[src/rtl/stim_sequencer_if.sv]
// Record handshake between the stimulus sequencer and its consumer.
// The sequencer drives valid/pattern/result; the consumer drives ready.
interface stim_sequencer_if #(
  parameter int N_WIDTH = 3
);
  logic               rec_valid;
  logic               rec_ready;
  logic [N_WIDTH-1:0] rec_pattern;
  logic               rec_result;

  modport master (output rec_valid, output rec_pattern, output rec_result, input rec_ready);
  modport slave  (input rec_valid, input rec_pattern, input rec_result, output rec_ready);
endinterface

[src/rtl/stim_sequencer.sv]
// Exhaustive stimulus sequencer: walks every N_WIDTH-bit pattern into a DUT,
// waits SETTLE_CYC cycles, samples the single-bit response and offers it as a
// record over a valid/ready handshake. Every output is a flop.
module stim_sequencer #(
  parameter int N_WIDTH    = 3,
  parameter int SETTLE_CYC = 2
) (
  input  logic               CK,
  input  logic               reset,
  input  logic               start,
  input  logic               abort,
  output logic [N_WIDTH-1:0] dut_n,
  input  logic               dut_out,
  stim_sequencer_if.master   rec,
  output logic               busy,
  output logic               done,
  output logic [N_WIDTH:0]   rec_count
);

  typedef enum logic [2:0] {IDLE, APPLY, SETTLE, CAPTURE, EMIT, DONE} state_t;

  localparam logic [N_WIDTH-1:0] PAT_MAX   = '1;
  localparam logic [3:0]         SETTLE_LD = 4'(SETTLE_CYC);

  state_t               state_q, state_d;
  logic [N_WIDTH-1:0]   pat_q, pat_d;
  logic [3:0]           settle_q, settle_d;
  logic [N_WIDTH-1:0]   dut_n_q, dut_n_d;
  logic                 rec_valid_q, rec_valid_d;
  logic [N_WIDTH-1:0]   rec_pattern_q, rec_pattern_d;
  logic                 rec_result_q, rec_result_d;
  logic                 busy_q, busy_d;
  logic                 done_q, done_d;
  logic [N_WIDTH:0]     rec_count_q, rec_count_d;

  // State and registered outputs; reset dominates everything.
  always_ff @(posedge CK) begin
    if (reset) begin
      state_q       <= IDLE;
      pat_q         <= '0;
      settle_q      <= '0;
      dut_n_q       <= '0;
      rec_valid_q   <= 1'b0;
      rec_pattern_q <= '0;
      rec_result_q  <= 1'b0;
      busy_q        <= 1'b0;
      done_q        <= 1'b0;
      rec_count_q   <= '0;
    end else begin
      state_q       <= state_d;
      pat_q         <= pat_d;
      settle_q      <= settle_d;
      dut_n_q       <= dut_n_d;
      rec_valid_q   <= rec_valid_d;
      rec_pattern_q <= rec_pattern_d;
      rec_result_q  <= rec_result_d;
      busy_q        <= busy_d;
      done_q        <= done_d;
      rec_count_q   <= rec_count_d;
    end
  end

  // Next state plus next value of every output flop; abort overrides last.
  always_comb begin
    state_d       = state_q;
    pat_d         = pat_q;
    settle_d      = settle_q;
    dut_n_d       = dut_n_q;
    rec_valid_d   = rec_valid_q;
    rec_pattern_d = rec_pattern_q;
    rec_result_d  = rec_result_q;
    busy_d        = busy_q;
    done_d        = 1'b0;
    rec_count_d   = rec_count_q;

    case (state_q)
      IDLE: begin
        if (start) begin
          state_d     = APPLY;
          pat_d       = '0;
          rec_count_d = '0;
          dut_n_d     = '0;
          busy_d      = 1'b1;
        end
      end
      APPLY: begin
        state_d  = SETTLE;
        settle_d = SETTLE_LD;
      end
      SETTLE: begin
        // Leave on the last settle cycle so SETTLE lasts exactly SETTLE_CYC.
        if (settle_q <= 4'd1) begin
          state_d  = CAPTURE;
          settle_d = '0;
        end else begin
          settle_d = settle_q - 4'd1;
        end
      end
      CAPTURE: begin
        state_d       = EMIT;
        rec_result_d  = dut_out;
        rec_pattern_d = pat_q;
        rec_valid_d   = 1'b1;
      end
      EMIT: begin
        if (rec.rec_ready) begin
          rec_valid_d = 1'b0;
          rec_count_d = rec_count_q + 1'b1;
          if (pat_q == PAT_MAX) begin
            // Last pattern: no increment, so the pattern never wraps.
            state_d = DONE;
            done_d  = 1'b1;
            dut_n_d = '0;
          end else begin
            state_d = APPLY;
            pat_d   = pat_q + 1'b1;
            dut_n_d = pat_q + 1'b1;
          end
        end
      end
      DONE: begin
        state_d = IDLE;
        busy_d  = 1'b0;
      end
      default: begin
        state_d     = IDLE;
        dut_n_d     = '0;
        rec_valid_d = 1'b0;
        busy_d      = 1'b0;
      end
    endcase

    // Abort wins over a same-cycle handshake: the pending record is dropped.
    if (abort && state_q != IDLE) begin
      state_d       = IDLE;
      pat_d         = pat_q;
      settle_d      = '0;
      dut_n_d       = '0;
      rec_valid_d   = 1'b0;
      rec_pattern_d = rec_pattern_q;
      rec_result_d  = rec_result_q;
      busy_d        = 1'b0;
      done_d        = 1'b0;
      rec_count_d   = rec_count_q;
    end
  end

  assign dut_n           = dut_n_q;
  assign rec.rec_valid   = rec_valid_q;
  assign rec.rec_pattern = rec_pattern_q;
  assign rec.rec_result  = rec_result_q;
  assign busy            = busy_q;
  assign done            = done_q;
  assign rec_count       = rec_count_q;

endmodule

[src/flat_wrapper.sv]
// flat-port wrapper written by rule: the top's interface ports become plain ports
module stim_sequencer_flat 
#(
  parameter int N_WIDTH    = 3,
  parameter int SETTLE_CYC = 2
)
  (CK, reset, start, abort, dut_n, dut_out, busy, done, rec_count, rec_rec_valid, rec_rec_pattern, rec_rec_result, rec_rec_ready);
  stim_sequencer_if #(.N_WIDTH(N_WIDTH)) rec_i ();
  input  logic CK;
  input  logic reset;
  input  logic start;
  input  logic abort;
  output logic [N_WIDTH-1:0] dut_n;
  input  logic dut_out;
  output logic busy;
  output logic done;
  output logic [N_WIDTH:0] rec_count;
  output wire logic [$bits(rec_i.rec_valid)-1:0] rec_rec_valid;
  output wire logic [$bits(rec_i.rec_pattern)-1:0] rec_rec_pattern;
  output wire logic [$bits(rec_i.rec_result)-1:0] rec_rec_result;
  input wire logic [$bits(rec_i.rec_ready)-1:0] rec_rec_ready;
  assign rec_rec_valid = rec_i.rec_valid;
  assign rec_rec_pattern = rec_i.rec_pattern;
  assign rec_rec_result = rec_i.rec_result;
  assign rec_i.rec_ready = rec_rec_ready;
  stim_sequencer #(.N_WIDTH(N_WIDTH), .SETTLE_CYC(SETTLE_CYC)) u_core (.CK(CK), .reset(reset), .start(start), .abort(abort), .dut_n(dut_n), .dut_out(dut_out), .rec(rec_i), .busy(busy), .done(done), .rec_count(rec_count));
endmodule
[config.mk]
export PLATFORM = asap7
export DESIGN_NAME = stim_sequencer_flat
export DESIGN_NICKNAME = d
export VERILOG_FILES = /design/src/rtl/stim_sequencer_if.sv /design/src/rtl/stim_sequencer.sv /design/src/flat_wrapper.sv
export SDC_FILE = /design/constraint.sdc
export NUM_CORES = 1
export LEC_CHECK = 0
export BUFFER_PORTS_ARGS = -buffer_cell BUFx4_ASAP7_75t_R
export CORE_ASPECT_RATIO = 0.9
export CORE_UTILIZATION = 61
export CORNER = BC
export DETAILED_ROUTE_END_ITERATION = 10
export PLACE_DENSITY = 0.94
export SLEW_MARGIN = 10
export SYNTH_ARGS = -nofsm -noshare
export SYNTH_HDL_FRONTEND = slang
export SYNTH_SLANG_ARGS = --single-unit
[constraint.sdc]
# times in ps, capacitances in fF
create_clock -name CK -period 345 [get_ports CK]
set_input_delay 17.25 -clock CK [delete_from_list [all_inputs] [get_ports CK]]
set_output_delay 17.25 -clock CK [all_outputs]
set_load 2 [all_outputs]
# After elaboration in Yosys (flattened, before gate mapping)
# Cells that the tools add are included.
# totals
register_bits	24
latch_bits	0
ramBits	0
mem_bits_ro	0
in_bits	6
output_inout_bits	14
word_cells	69
memories	0
# op_classes
n_addsub	3
n_mul	0
n_div	0
magnitude_cmp	1
eq_ne	10
shift	0
n_mux	22
bitwise_logic	6
n_reduce_logical	17
# op_table
op	n
$mux W3	9
$pmux W4 S2	2
$reduce_or A4 Y1	4
$pmux W3 S5	1
$mux W4	3
$eq A3 B3 Y1 const B	3
$pmux W3 S3	1
$eq A3 B2 Y1 const B	2
$ne A2 B2 Y1 const B	3
$not A1 Y1	6
$pmux W3 S2	1
$reduce_and A2 Y1	3
$reduce_and A3 Y1	2
$reduce_and A5 Y1	1
$add A4 B1 Y4 const B	1
$le A4 B1 Y1 const B	1
$reduce_and A4 Y1	1
$reduce_bool A2 Y1	2
$sub A4 B1 Y4 const B	1
$add A3 B1 Y3 const B	1
$eq A3 B1 Y1 const B	1
$logic_not A3 Y1	1
$mux W1	3
$pmux W1 S3	1
5 further kinds	5

# Longest topological paths before layout
# Gate-level depths: netlist (run 1).
# logic_depth
word_depth	4
mapped_depth	6
ltp_nobuf	4

# Worst setup path before layout (run 1)
# Ideal clock, no wire load.
# synth_path
path_kind	register -> register
startpoint	reg u_core.state_q[1]
endpoint	reg u_core.state_q[0]
setup_ps	15.2
arrival_time_ps	139.3
setup_slack_ps	190.5
stages_incl_launch_ff	6
path_buffers	1
period_less_slack_ps	154.5
cell_sequence	DFFHQNx1 > BUFx6f > AND3x1 > OA21x2 > OA21x2 > AND3x2
# synth_via
elab_chain_len	3
word_cells_on_any_way	13
# synth_rtl
item	line	rtl
from (decl)	stim_sequencer.sv:25	state_t state_q, state_d;
from (signal assigned)	stim_sequencer.sv:50	state_q <= state_d;
$eq A3 B2 Y1, or another cell as far along	stim_sequencer.sv:76	case (state_q)
$ne A2 B1 Y1 (no line), or another cell as far along	n/a	
$reduce_and A3 Y1 (no line) or $reduce_or A2 Y1 (tied branches)	n/a	
# Parallel ways exist; a longest one is shown, timed or not.
# A chain may end at the register's enable or synchronous reset.

# Final worst setup path (run 1)
# layout_path
startpoint	reg u_core.state_q[2]
endpoint	reg u_core.state_q[0]
# Same word-level chain as after synthesis.

==> impl_summary.txt, run 1 <==
----------------------------------------------------
[Synthesis]
  Flip-flop cell with the highest count after synthesis ... DFFHQNx1_ASAP7_75t_R
  Area share of the largest cell type after synthesis ... 0.363
  Ys Warns ... 1
  Share of synthesized area occupied by flip-flops and latches ... 0.363
  Top cell type by total area after synthesis ... DFFHQNx1_ASAP7_75t_R
  Dominant cells by area after synthesis ... DFFHQNx1_ASAP7_75t_R (36%), OA21x2_ASAP7_75t_R (6.9%), INVx1_ASAP7_75t_R (5.4%)
  Post-Synthesis Cell Area ... 19.3 µm²
  Yosys cell types ... 30
  Mean instance size in the synthesized netlist ... 0.125 µm²
  Post-synth ARST share ... 0
  Yosys reg bits ... 24
  Post-synthesis net count ... 160
  Synthesized netlist cell count ... 154

[Routing]
  Vias per cell ... 6.90
  Number of optimization iterations in the first detailed-route pass ... 2
  Starting DRC count in detailed routing ... 30
  Detailed Route WL ... 341 µm
  DRC ... 0
  Routed WL per cell ... 1.62 µm
  Vias after detailed routing ... 1450
  Remaining antenna violation count ... 0

[Layout]
  Area added between synthesis and finish ... 13.8%
  Nets ... 179
  Commonest non-fill, non-tap cells in the layout ... INVx1_ASAP7_75t_R (24), DFFHQNx1_ASAP7_75t_R (24), BUFx4_ASAP7_75t_R (19)
  Fillers ... 146
  Final instance count without filler cells ... 210
  Proportion of layout cells with a drive suffix above 1 ... 0.372
  # diodes ... 0
  Seq. cell area ... 7.00 µm²
  Multi-input gate area ... 10.4 µm²

[STA]
  Summed negative setup slack over all endpoints ... 0 ps
  Max frequency ... 5080 MHz
  Minimum clock period ... 197 ps
  Max Clock Skew ... 3.23 ps
  Max-slew violation count ... 0
  Unrepaired setup endpoints after global routing ... no
  Actual slew at the worst max-slew pin ... 115 ps
  Total setup violations reported at the end of the flow ... 0
  Number of hold violations in the final report ... 0
  Slew margin rel. ... 0.641
  Fin crit share ... 0.571

[GRT]
  Number of global-route vias before repair ... 1260
  Global-route wire length before repair ... 558 µm
  Total overflow reported by the global router ... 0
  Total track usage ... 0.0755
  Maximum number of pins on one net before global-route repair ... 20

[Worst setup path]
  Kind of start point of the critical path ... flop
  Most common cell type on the critical path ... OA21x2_ASAP7_75t_R
  Worst Setup End Kind ... flop
  Number of gates on the worst path with buffers counted ... 4
  CP cell instances ... AND3x1, OA21x2, OA21x2, AND3x2
  Number of cell instances on the worst register-to-register path ... 4
  Endpoint required time on the critical path ... 377 ps
  Data arrival time of the critical path ... 229 ps
  CP Launch Point ... u_core.state_q[2]
  Kind of cell adding the most delay to the critical path ... flip-flops
  Worst-path maximum fanout ... 19
  Category of the critical setup timing path ... reg2reg
  Sum of buffers and inverters on the critical path ... 0
  Slowest stage delay, CP ... 88 ps
  Crit-path slowest cell ... DFFHQNx1_ASAP7_75t_R
  Launch instance of the worst register-to-register path ... u_core.state_q[2]

[Clock tree]
  Clk Latency, worst-skew pair ... 37 ps
  Clock Sink Count ... 24
  Clock-pin slew reported for the worst setup and hold paths after clock tree synthesis ... 30 ps
  Post-cts repair resize count ... 0
  Number of buffers inserted during clock tree synthesis ... 3
  Clock tree buffer depth ... 2
  CTS tree ... done
  Cell chosen for the clock root ... BUFx2_ASAP7_75t_R
  H-Tree Level Count ... 1

[Floorplanning]
  Area of the die ... 58.2 µm²
  Total number of placement rows ... 19
  Chip width ... 7.93 µm
  I/O pin count ... 20
  Die H ... 7.34 µm
  Starting density of the core ... 0.639
  Floorplan core area ... 30.2 µm²

[Min path]
  Startpoint of the lowest-slack hold path ... reset
  Hold depth ... 3
  HP Class ... in2reg

[Placement]
  I/O Buffers ... 19
  HPWL after DPL ... 262 µm
  Global placement routability congestion ... 0.499
  Total instance count after detailed placement ... 204

[Run status]
  Outcome ... finished clean

[Pwr]
  Maximum vdd ir drop ... 6.49 mV
  Lkg Pwr ... 0.0138 µW
  PD cells ... 9780 nW/µm²

[Run]
  # Max-Cap Violations ... 0

----------------------------------------------------
metrics by stage:
step / setup WS, ps / hold slack (ps) / utilization / instance area (µm²) / power [µW]
global route: 144 / 2.85 / 0.728 / 22.0 / 220
floorplan: 191 / 16.8 / - / 19.3 / 167
detailed placement: 148 / 34.4 / 0.713 / 21.5 / 171
CTS: 151 / 3.06 / 0.728 / 22.0 / 215
finish: 148 / 3.21 / 0.728 / 22.0 / 215
global placement: 152 / 34.3 / 0.713 / 21.5 / 170
cell type report:
cell class | count | share of cell area
multi-input combinational | 98 | 0.472
timing repair buffer | 21 | 0.0949
clock inverter | 1 | 0.00332
inverter | 25 | 0.0511
clock buffer | 3 | 0.00995
tap | 38 | 0.0504
sequential | 24 | 0.319
sequential cells by signal, summed over array words and instances (netlist names):
register                cells
u_core.rec_count            4
u_core.settle_q             4
u_core.dut_n                3
u_core.pat_q                3
u_core.rec.rec_pattern      3
u_core.state_q              3
u_core.busy                 1
u_core.done                 1
u_core.rec.rec_result       1
u_core.rec.rec_valid        1
worst reg2reg max path: cells and delay by family, from the launching register on:
kind / cells / stage delay (ps)
simple gates: 2 / 54
flops: 1 / 88
compound gates: 2 / 49
Yosys cell counts (3+ instances only):
library cell           n
AND3x1_ASAP7_75t_R    11
INVx1_ASAP7_75t_R     24
OR3x1_ASAP7_75t_R      4
OA211x2_ASAP7_75t_R    9
OR4x1_ASAP7_75t_R      7
NOR2x1_ASAP7_75t_R     3
NAND2x1_ASAP7_75t_R   12
BUFx6f_ASAP7_75t_R     3
OA21x2_ASAP7_75t_R    13
AND2x2_ASAP7_75t_R     7
AO21x1_ASAP7_75t_R     8
AOI21x1_ASAP7_75t_R    6
DFFHQNx1_ASAP7_75t_R  24
cell families (layout without fill, tap and decap cells):
logic type / after synthesis / count (layout) / share of synthesized area
compound gates: 45 / 45 / 0.273
flops: 24 / 24 / 0.363
xor+xnor: 3 / 3 / 0.0249
simple gates: 50 / 50 / 0.239
buf+inv: 32 / 50 / 0.100
where the power goes:
group | switching, µW | internal [µW]
clock | 33.3 | 13.6
sequential | 6.44 | 110
combinational | 26.6 | 24.6
total | 66.4 | 148
routing by layer:
layer,wire length (µm),global-route usage,up-vias
M5,6,0.0109,0
M7,0,0,-
M1,-,-,568
M3,168,0.151,106
M2,121,0.171,766
M4,44,0.0357,10
M6,0,0,0
worst paths after layout:
path                                       endpoint  slack, ps
worst max-delay path              u_core.state_q[0]        148
worst min register to register      u_core.dut_n[2]         47
worst max register to register    u_core.state_q[0]        148
worst min-delay path            u_core.rec_count[1]          3
timing repair:
item                                   4_1_cts  5_1_grt
hold buffers                                 2        0
setup buffers                                0        0
endpoints found under the hold margin        6        0
No activity file was read; power rests on OpenSTA's default activity.
==> inputs of run 2 (changes only) <==
--- a/config.mk
+++ b/config.mk
@@ -5,12 +5,13 @@
 export SDC_FILE = /design/constraint.sdc
 export NUM_CORES = 1
 export LEC_CHECK = 0
+export ABC_AREA = 1
 export BUFFER_PORTS_ARGS = -buffer_cell BUFx4_ASAP7_75t_R
 export CORE_ASPECT_RATIO = 0.9
-export CORE_UTILIZATION = 61
+export CORE_UTILIZATION = 52
 export CORNER = BC
 export DETAILED_ROUTE_END_ITERATION = 10
-export PLACE_DENSITY = 0.94
+export PLACE_DENSITY = 0.86
 export SLEW_MARGIN = 10
 export SYNTH_ARGS = -nofsm -noshare
 export SYNTH_HDL_FRONTEND = slang
==> constraint.sdc (replaced) <==
# times in ps, capacitances in fF
create_clock -name CK -period 170 [get_ports CK]
set_input_delay 8.5 -clock CK [delete_from_list [all_inputs] [get_ports CK]]
set_output_delay 8.5 -clock CK [all_outputs]
set_load 2 [all_outputs]
==> impl_summary.txt, run 2 <==
----------------------------------------------------
[Synthesis]
  Top cell type by total area after synthesis ... DFFHQNx1_ASAP7_75t_R
  Post-synthesis net count ... 162 (+1.3%)
  Post-synth ARST share ... 0 (unchanged)
  Leading cell type by number of instances after synthesis ... INVx1_ASAP7_75t_R
  Dominant cells by area after synthesis ... DFFHQNx1_ASAP7_75t_R (35%), AOI21x1_ASAP7_75t_R (8.8%), INVx1_ASAP7_75t_R (5.9%)
  Mean instance size in the synthesized netlist ... 0.128 µm² (+1.8%)
  Post-Synthesis Cell Area ... 19.9 µm² (+3.1%)
  Yosys reg bits ... 24 (unchanged)
  Share of synthesized area occupied by flip-flops and latches ... 0.352 (-0.0109)
  Flip-flop cell with the highest count after synthesis ... DFFHQNx1_ASAP7_75t_R
  Yosys cell types ... 24 (-20%)
  Synthesized netlist cell count ... 156 (+1.3%)
  Ys Warns ... 1 (unchanged)
  Area share of the largest cell type after synthesis ... 0.352 (-0.0109)
  Commonest cells in the netlist ... INVx1_ASAP7_75t_R (27), DFFHQNx1_ASAP7_75t_R (24), AOI21x1_ASAP7_75t_R (15)

[Run]
  # Max-Cap Violations ... 0 (unchanged)

[Worst setup path]
  Kind of start point of the critical path ... flop
  Endpoint required time on the critical path ... 200 ps (-176 ps)
  Number of cell instances on the worst register-to-register path ... 6 (+2)
  Critical R2R Capture ... u_core.state_q[2]
  Data arrival time of the critical path ... 195 ps (-34 ps)
  Launch instance of the worst register-to-register path ... u_core.state_q[0]
  Reg-to-reg slack, setup ... 5 ps (-143 ps)
  Worst Setup End Kind ... flop
  Worst-path maximum fanout ... 5 (-14)
  Category of the critical setup timing path ... reg2reg

[STA]
  Max frequency ... 6080 MHz (+20%)
  Max Clock Skew ... 3.24 ps (+0.0173 ps)
  Number of hold violations in the final report ... 0 (unchanged)
  Minimum clock period ... 165 ps (-32.4 ps)
  Summed negative setup slack over all endpoints ... 0 ps (unchanged)
  Slew margin rel. ... 0.863 (+0.221)
  Final worst-path setup slack ... 5.47 ps (-143 ps)
  Fin crit share ... 0.968 (+0.397)
  Actual slew at the worst max-slew pin ... 44.0 ps (-70.9 ps)
  Tightest hold margin ... 1.72 ps (-1.50 ps)
  Max-slew violation count ... 0 (unchanged)
  Total setup violations reported at the end of the flow ... 0 (unchanged)

[GRT]
  Total overflow reported by the global router ... 0 (unchanged)
  Maximum number of pins on one net before global-route repair ... 14 (-30%)
  Total track usage ... 0.0640 (-0.0115)
  Global-route wire length before repair ... 548 µm (-1.8%)
  Number of global-route vias before repair ... 1297 (+2.9%)

[Placement]
  Place WS ... -2.44 ps (-151 ps)
  I/O Buffers ... 19 (unchanged)
  Global placement routability congestion ... 0.488 (-2.2%)
  Total instance count after detailed placement ... 219 (+7.4%)
  Cell area after placement ... 23.2 µm² (+7.9%)
  HPWL after DPL ... 255 µm (-2.7%)

[Pwr]
  Clock share of power ... 0.174 (-0.044)
  Switch share ... 0.374 (+0.0656)
  Maximum vdd ir drop ... 5.63 mV (-13%)
  Lkg Pwr ... 0.0153 µW (+11%)
  Sequential cell fraction of total power ... 0.435 (-0.108)
  Internal power component ... 380 µW (+160%)
  PD cells ... 25200 nW/µm² (+160%)
  Switching power ... 228 µW (+240%)
  Proportion of power drawn by combinational gates ... 0.391 (+0.153)

[Run status]
  Outcome ... finished clean

[Layout]
  Final instance count without filler cells ... 230 (+9.5%)
  Commonest non-fill, non-tap cells in the layout ... INVx1_ASAP7_75t_R (27), DFFHQNx1_ASAP7_75t_R (22), BUFx4_ASAP7_75t_R (19)
  Most common cell after layout, fill and taps aside ... INVx1_ASAP7_75t_R
  # diodes ... 0 (unchanged)
  Fillers ... 194 (+33%)
  Area added between synthesis and finish ... 21.3%
  Nets ... 195 (+8.9%)
  Proportion of layout cells with a drive suffix above 1 ... 0.367 (-0.00507)
  Post-route cell area ... 24.1 µm² (+9.9%)

[Min path]
  Worst min-delay path endpoint ... u_core.rec_count[2]
  Hold depth ... 4 (+1)
  HP Class ... in2reg
  Startpoint of the lowest-slack hold path ... reset

[Routing]
  Remaining antenna violation count ... 0 (unchanged)
  Number of optimization iterations in the first detailed-route pass ... 2 (unchanged)
  Starting DRC count in detailed routing ... 15 (-50%)
  M4 WL ... 26 µm (-41%)
  M2 Wirelength ... 123 µm (+1.7%)
  Routed WL per cell ... 1.36 µm (-16%)
  DRC ... 0 (unchanged)
  Detailed Route WL ... 313 µm (-8.2%)
  Vias after detailed routing ... 1360 (-6.2%)
  Wire length on M3 ... 154 µm (-8.3%)
  Vias per cell ... 5.91 (-14%)
  Top Layer Used ... M5

[Floorplanning]
  Area of the die ... 67.1 µm² (+15%)
  Starting density of the core ... 0.542 (-0.0976)
  Total number of placement rows ... 21 (+2)
  I/O pin count ... 20 (unchanged)
  Die H ... 7.87 µm (+7.3%)
  Chip width ... 8.52 µm (+7.5%)
  Floorplan core area ... 36.7 µm² (+22%)

[Clock tree]
  CTS tree ... done
  Clock Sink Count ... 24 (unchanged)
  Number of buffers inserted during clock tree synthesis ... 3 (unchanged)
  Clk Latency, worst-skew pair ... 37 ps (about the same)
  H-Tree Level Count ... 1 (unchanged)
  Clock tree buffer depth ... 2 (unchanged)
  Cell chosen for the clock root ... BUFx2_ASAP7_75t_R
  Clock-pin slew reported for the worst setup and hold paths after clock tree synthesis ... 31 ps (about the same)

----------------------------------------------------
==> run 2: changes by cell type after synthesis, sizes merged, moves of 5 or more <==
cell	before	now
NAND3	0	6
INV	25	31
OR4	7	0
AOI21	6	15
NOR2	3	11
OA211	9	0
AND3	12	6
OAI21	1	9
NAND2	12	17
==> run 2: power groups by stage <==
stage | registers, µW | clock network, µW | logic, µW
6_report | 264 | 106 | 238
2_1_floorplan | 270 | 0 | 191
3_3_place_gp | 271 | 0 | 229
5_1_grt | 266 | 111 | 249
3_5_place_dp | 272 | 0 | 232
4_1_cts | 264 | 106 | 235
==> run 2: per-layer routing <==
layer | global-route usage | vias up
M7 | 0 | -
M1 | - | 557
M3 | 0.128 | 55
M2 | 0.147 | 736
M5 | 0.0174 | 0
M4 | 0.0213 | 12
M6 | 0 | 0
==> run 2: worst max-delay path by stage <==
stage	start	to	slack, ps	cells after the start
floorplan	u_core.state_q[0]	u_core.state_q[0]	1	5
global placement	u_core.state_q[0]	u_core.dut_n[2]	4	6
detailed placement	u_core.state_q[0]	u_core.dut_n[0]	-2	6
CTS	u_core.state_q[0]	u_core.pat_q[0]	3	6
global route	u_core.state_q[1]	u_core.pat_q[0]	-0.3	6
finish	u_core.state_q[0]	u_core.state_q[2]	5	6
==> run 2: through the flow <==
step / utilization / power [µW]
after floorplan: - / 461
after global placement: 0.633 / 501
after detailed placement: 0.633 / 504
after CTS: 0.652 / 605
after global routing: 0.657 / 627
final: 0.657 / 608
==> run 2: cell type report <==
class,count,area [µm²],area share
Inverter,31,1.50,0.0622
Tap cell,42,1.22,0.0507
Timing Repair Buffer,32,3.06,0.127
Sequential cell,24,7.03,0.291
Multi-Input combinational cell,97,11.0,0.455
Clock buffer,4,0.335,0.0139
==> run 2: logic make-up (layout without fill, tap and decap cells) <==
logic type,after synthesis,in the layout,share of synthesized area
xor gates and xnor gates,2,2,0.0161
DFF,24,24,0.352
and+or+nand+nor,49,49,0.291
buffers and inverters,35,67,0.0960
AOI/OAI and AO/OA,46,46,0.245
==> run 2: repair_timing <==
item,4_1_cts,5_1_grt
resized for setup,1,1
setup buffers,0,2
pin swaps,0,3
gates cloned,0,0
setup endpoints to repair,9,10
hold endpoints to repair,9,0
hold buffers,5,0
==> run 2: critical path: stages, from the launching register on <==
cell and delay (ps):
DFFHQNx2_ASAP7_75t_R 57, NAND2x2_ASAP7_75t_R 26, NOR3x2_ASAP7_75t_R 21, NOR2x2_ASAP7_75t_R 18
BUFx3_ASAP7_75t_R 17, NAND3x1_ASAP7_75t_R 8, AOI21x1_ASAP7_75t_R 9
==> inputs of run 3 (changes only) <==
--- a/config.mk
+++ b/config.mk
@@ -7,8 +7,10 @@
 export LEC_CHECK = 0
 export ABC_AREA = 1
 export BUFFER_PORTS_ARGS = -buffer_cell BUFx4_ASAP7_75t_R
+export CELL_PAD_IN_SITES_DETAIL_PLACEMENT = 1
+export CELL_PAD_IN_SITES_GLOBAL_PLACEMENT = 1
 export CORE_ASPECT_RATIO = 0.9
-export CORE_UTILIZATION = 52
+export CORE_UTILIZATION = 41
 export CORNER = BC
 export DETAILED_ROUTE_END_ITERATION = 10
 export PLACE_DENSITY = 0.86
==> impl_summary.txt, run 3 (same netlist as run 2, synthesis figures left out) <==
----------------------------------------------------
[Floorplanning]
  I/O pin count ... 20 (unchanged)
  Floorplan core area ... 47.2 µm² (+29%)
  Area of the die ... 80.4 µm² (+20%)
  Chip width ... 9.34 µm (+9.6%)
  Die H ... 8.61 µm (+9.4%)
  Starting density of the core ... 0.421 (-0.120)
  Total number of placement rows ... 24 (+14%)

[Pwr]
  Lkg Pwr ... 0.0154 µW (+0.26%)
  Maximum vdd ir drop ... 4.73 mV (-16%)
  PD cells ... 25000 nW/µm² (-0.79%)
  Total power consumption of the routed design ... 610 µW (+0.34%)

[Min path]
  Worst min-delay path endpoint ... u_core.busy
  Startpoint of the lowest-slack hold path ... start
  Hold depth ... 3 (-1)
  HP Class ... in2reg

[STA]
  Fin crit share ... 0.997 (+0.0287)
  Minimum clock period ... 169 ps (+4.88 ps)
  Number of hold violations in the final report ... 0 (unchanged)
  Total setup violations reported at the end of the flow ... 0 (unchanged)
  Max-slew violation count ... 0 (unchanged)
  Summed negative setup slack over all endpoints ... 0 ps (unchanged)
  Max Clock Skew ... 3.70 ps (+0.458 ps)
  Slew margin rel. ... 0.858 (-0.00484)
  Actual slew at the worst max-slew pin ... 45.5 ps (+1.55 ps)
  Max frequency ... 5900 MHz (-2.9%)
  Unrepaired setup endpoints after global routing ... yes

[Routing]
  Routed WL per cell ... 1.49 µm (+9.1%)
  Starting DRC count in detailed routing ... 9 (-6)
  Detailed Route WL ... 352 µm (+12%)
  Vias after detailed routing ... 1322 (-2.8%)
  Remaining antenna violation count ... 0 (unchanged)
  DRC ... 0 (unchanged)
  Number of optimization iterations in the first detailed-route pass ... 2 (unchanged)
  Vias per cell ... 5.58 (-5.7%)

[Worst setup path]
  Category of the critical setup timing path ... reg2reg
  Data arrival time of the critical path ... 201 ps (+6 ps)
  Critical R2R Capture ... u_core.state_q[2]
  Endpoint required time on the critical path ... 201 ps (about the same)
  Worst-path maximum fanout ... 6 (+1)
  Reg-to-reg slack, setup ... 0.6 ps (-5 ps)
  Sum of buffers and inverters on the critical path ... 1 (unchanged)
  Number of cell instances on the worst register-to-register path ... 6 (unchanged)
  CP cell instances ... NAND2x2, NOR3x2, NOR2x2, BUFx3, NAND3x1, AOI21x1
  Kind of start point of the critical path ... flop
  Crit-path slowest cell ... DFFHQNx2_ASAP7_75t_R
  Worst Setup End Kind ... flop
  Kind of cell adding the most delay to the critical path ... simple AND/OR/NAND/NOR gates
  Slowest stage delay, CP ... 58 ps (about the same)
  Launch instance of the worst register-to-register path ... u_core.state_q[0]

[Clock tree]
  CTS tree ... done
  Number of buffers inserted during clock tree synthesis ... 3 (unchanged)
  Clock-pin slew reported for the worst setup and hold paths after clock tree synthesis ... 33 ps (about the same)
  Clock Sink Count ... 24 (unchanged)
  Cell chosen for the clock root ... BUFx2_ASAP7_75t_R
  H-Tree Level Count ... 1 (unchanged)
  Clock tree buffer depth ... 2 (unchanged)
  Clk Latency, worst-skew pair ... 38 ps (about the same)

[Layout]
  Proportion of layout cells with a drive suffix above 1 ... 0.376 (+0.00864)
  Area added between synthesis and finish ... 22.7%
  Most common cell after layout, fill and taps aside ... INVx1_ASAP7_75t_R
  Commonest non-fill, non-tap cells in the layout ... INVx1_ASAP7_75t_R (27), DFFHQNx1_ASAP7_75t_R (22), BUFx4_ASAP7_75t_R (19)
  # diodes ... 0 (unchanged)
  Nets ... 196 (+0.51%)

[GRT]
  Maximum number of pins on one net before global-route repair ... 15 (+1)
  Global-route wire length before repair ... 613 µm (+12%)
  Total overflow reported by the global router ... 0 (unchanged)
  Total track usage ... 0.0578 (-0.00620)
  Number of global-route vias before repair ... 1370 (+5.6%)

[Run status]
  Outcome ... finished clean

[Placement]
  I/O Buffers ... 19 (unchanged)
  Global placement routability congestion ... 0.485 (-0.61%)
  HPWL after DPL ... 295 µm (+16%)

[Run]
  # Max-Cap Violations ... 0 (unchanged)

----------------------------------------------------
-- run 3: cell types whose count changed in the layout (fill, tap and decap cells not counted), sizes merged --
| cell | delta |
|---|---|
| INV | +1 |
-- run 3: final cells by class --
class                           count  area (µm²)
Sequential cell                    24        7.03
Clock inverter                      1      0.0729
Tap cell                           48        1.40
Fill cell                         331        22.8
Clock buffer                        3       0.219
Multi-Input combinational cell     97        11.1
Inverter                           31        1.50
Timing Repair Buffer               33        3.15
-- run 3: power breakdown --
group	switching [µW]	internal, µW
Combinational	143	103
Sequential	20.7	245
Clock	70.6	27.8
-- run 3: layer usage --
metal,GRT usage,vias to the layer above,routed length [µm]
M7,0,-,0
M6,0,0,0
M5,0.0115,0,6
M4,0.0184,11,23
M3,0.121,49,179
M2,0.127,703,143
M1,-,559,-
-- run 3: worst max-delay path by stage --
stage,startpoint,end,cells past startpoint
3_3_place_gp,u_core.state_q[0],u_core.pat_q[2],6
5_1_grt,u_core.state_q[0],u_core.state_q[2],6
4_1_cts,u_core.state_q[0],u_core.pat_q[0],6
2_1_floorplan,u_core.state_q[0],u_core.state_q[0],5
3_5_place_dp,u_core.state_q[0],u_core.pat_q[0],6
6_report,u_core.state_q[0],u_core.state_q[2],6
-- run 3: worst min-delay path: stages --
cell and delay (ps):
BUFx4_ASAP7_75t_R 17, AO21x1_ASAP7_75t_R 15, AND2x2_ASAP7_75t_R 14
-- run 3: through the flow --
stage | hold WS (ps) | instance area (µm²) | std cells | setup slack [ps] | utilization
3_5_place_dp | 27.2 | 23.5 | 226 | -4.58 | 0.498
6_report | 3.23 | 24.4 | 237 | 0.591 | 0.517
4_1_cts | 3.29 | 24.2 | 235 | 0.265 | 0.512
2_1_floorplan | 8.51 | 19.9 | 156 | 0.965 | -
3_3_place_gp | 26.5 | 23.5 | 226 | 1.20 | 0.498
5_1_grt | 2.87 | 24.4 | 237 | -6.15 | 0.517
-- run 3: what timing repair did --
item / 4_1_cts / 5_1_grt
setup buffers: 0 / 2
gates resized for setup: 1 / 2
hold buffers: 5 / 0
pin swaps: 0 / 10
setup endpoints to repair: 10 / 11
hold endpoints to repair: 9 / 0
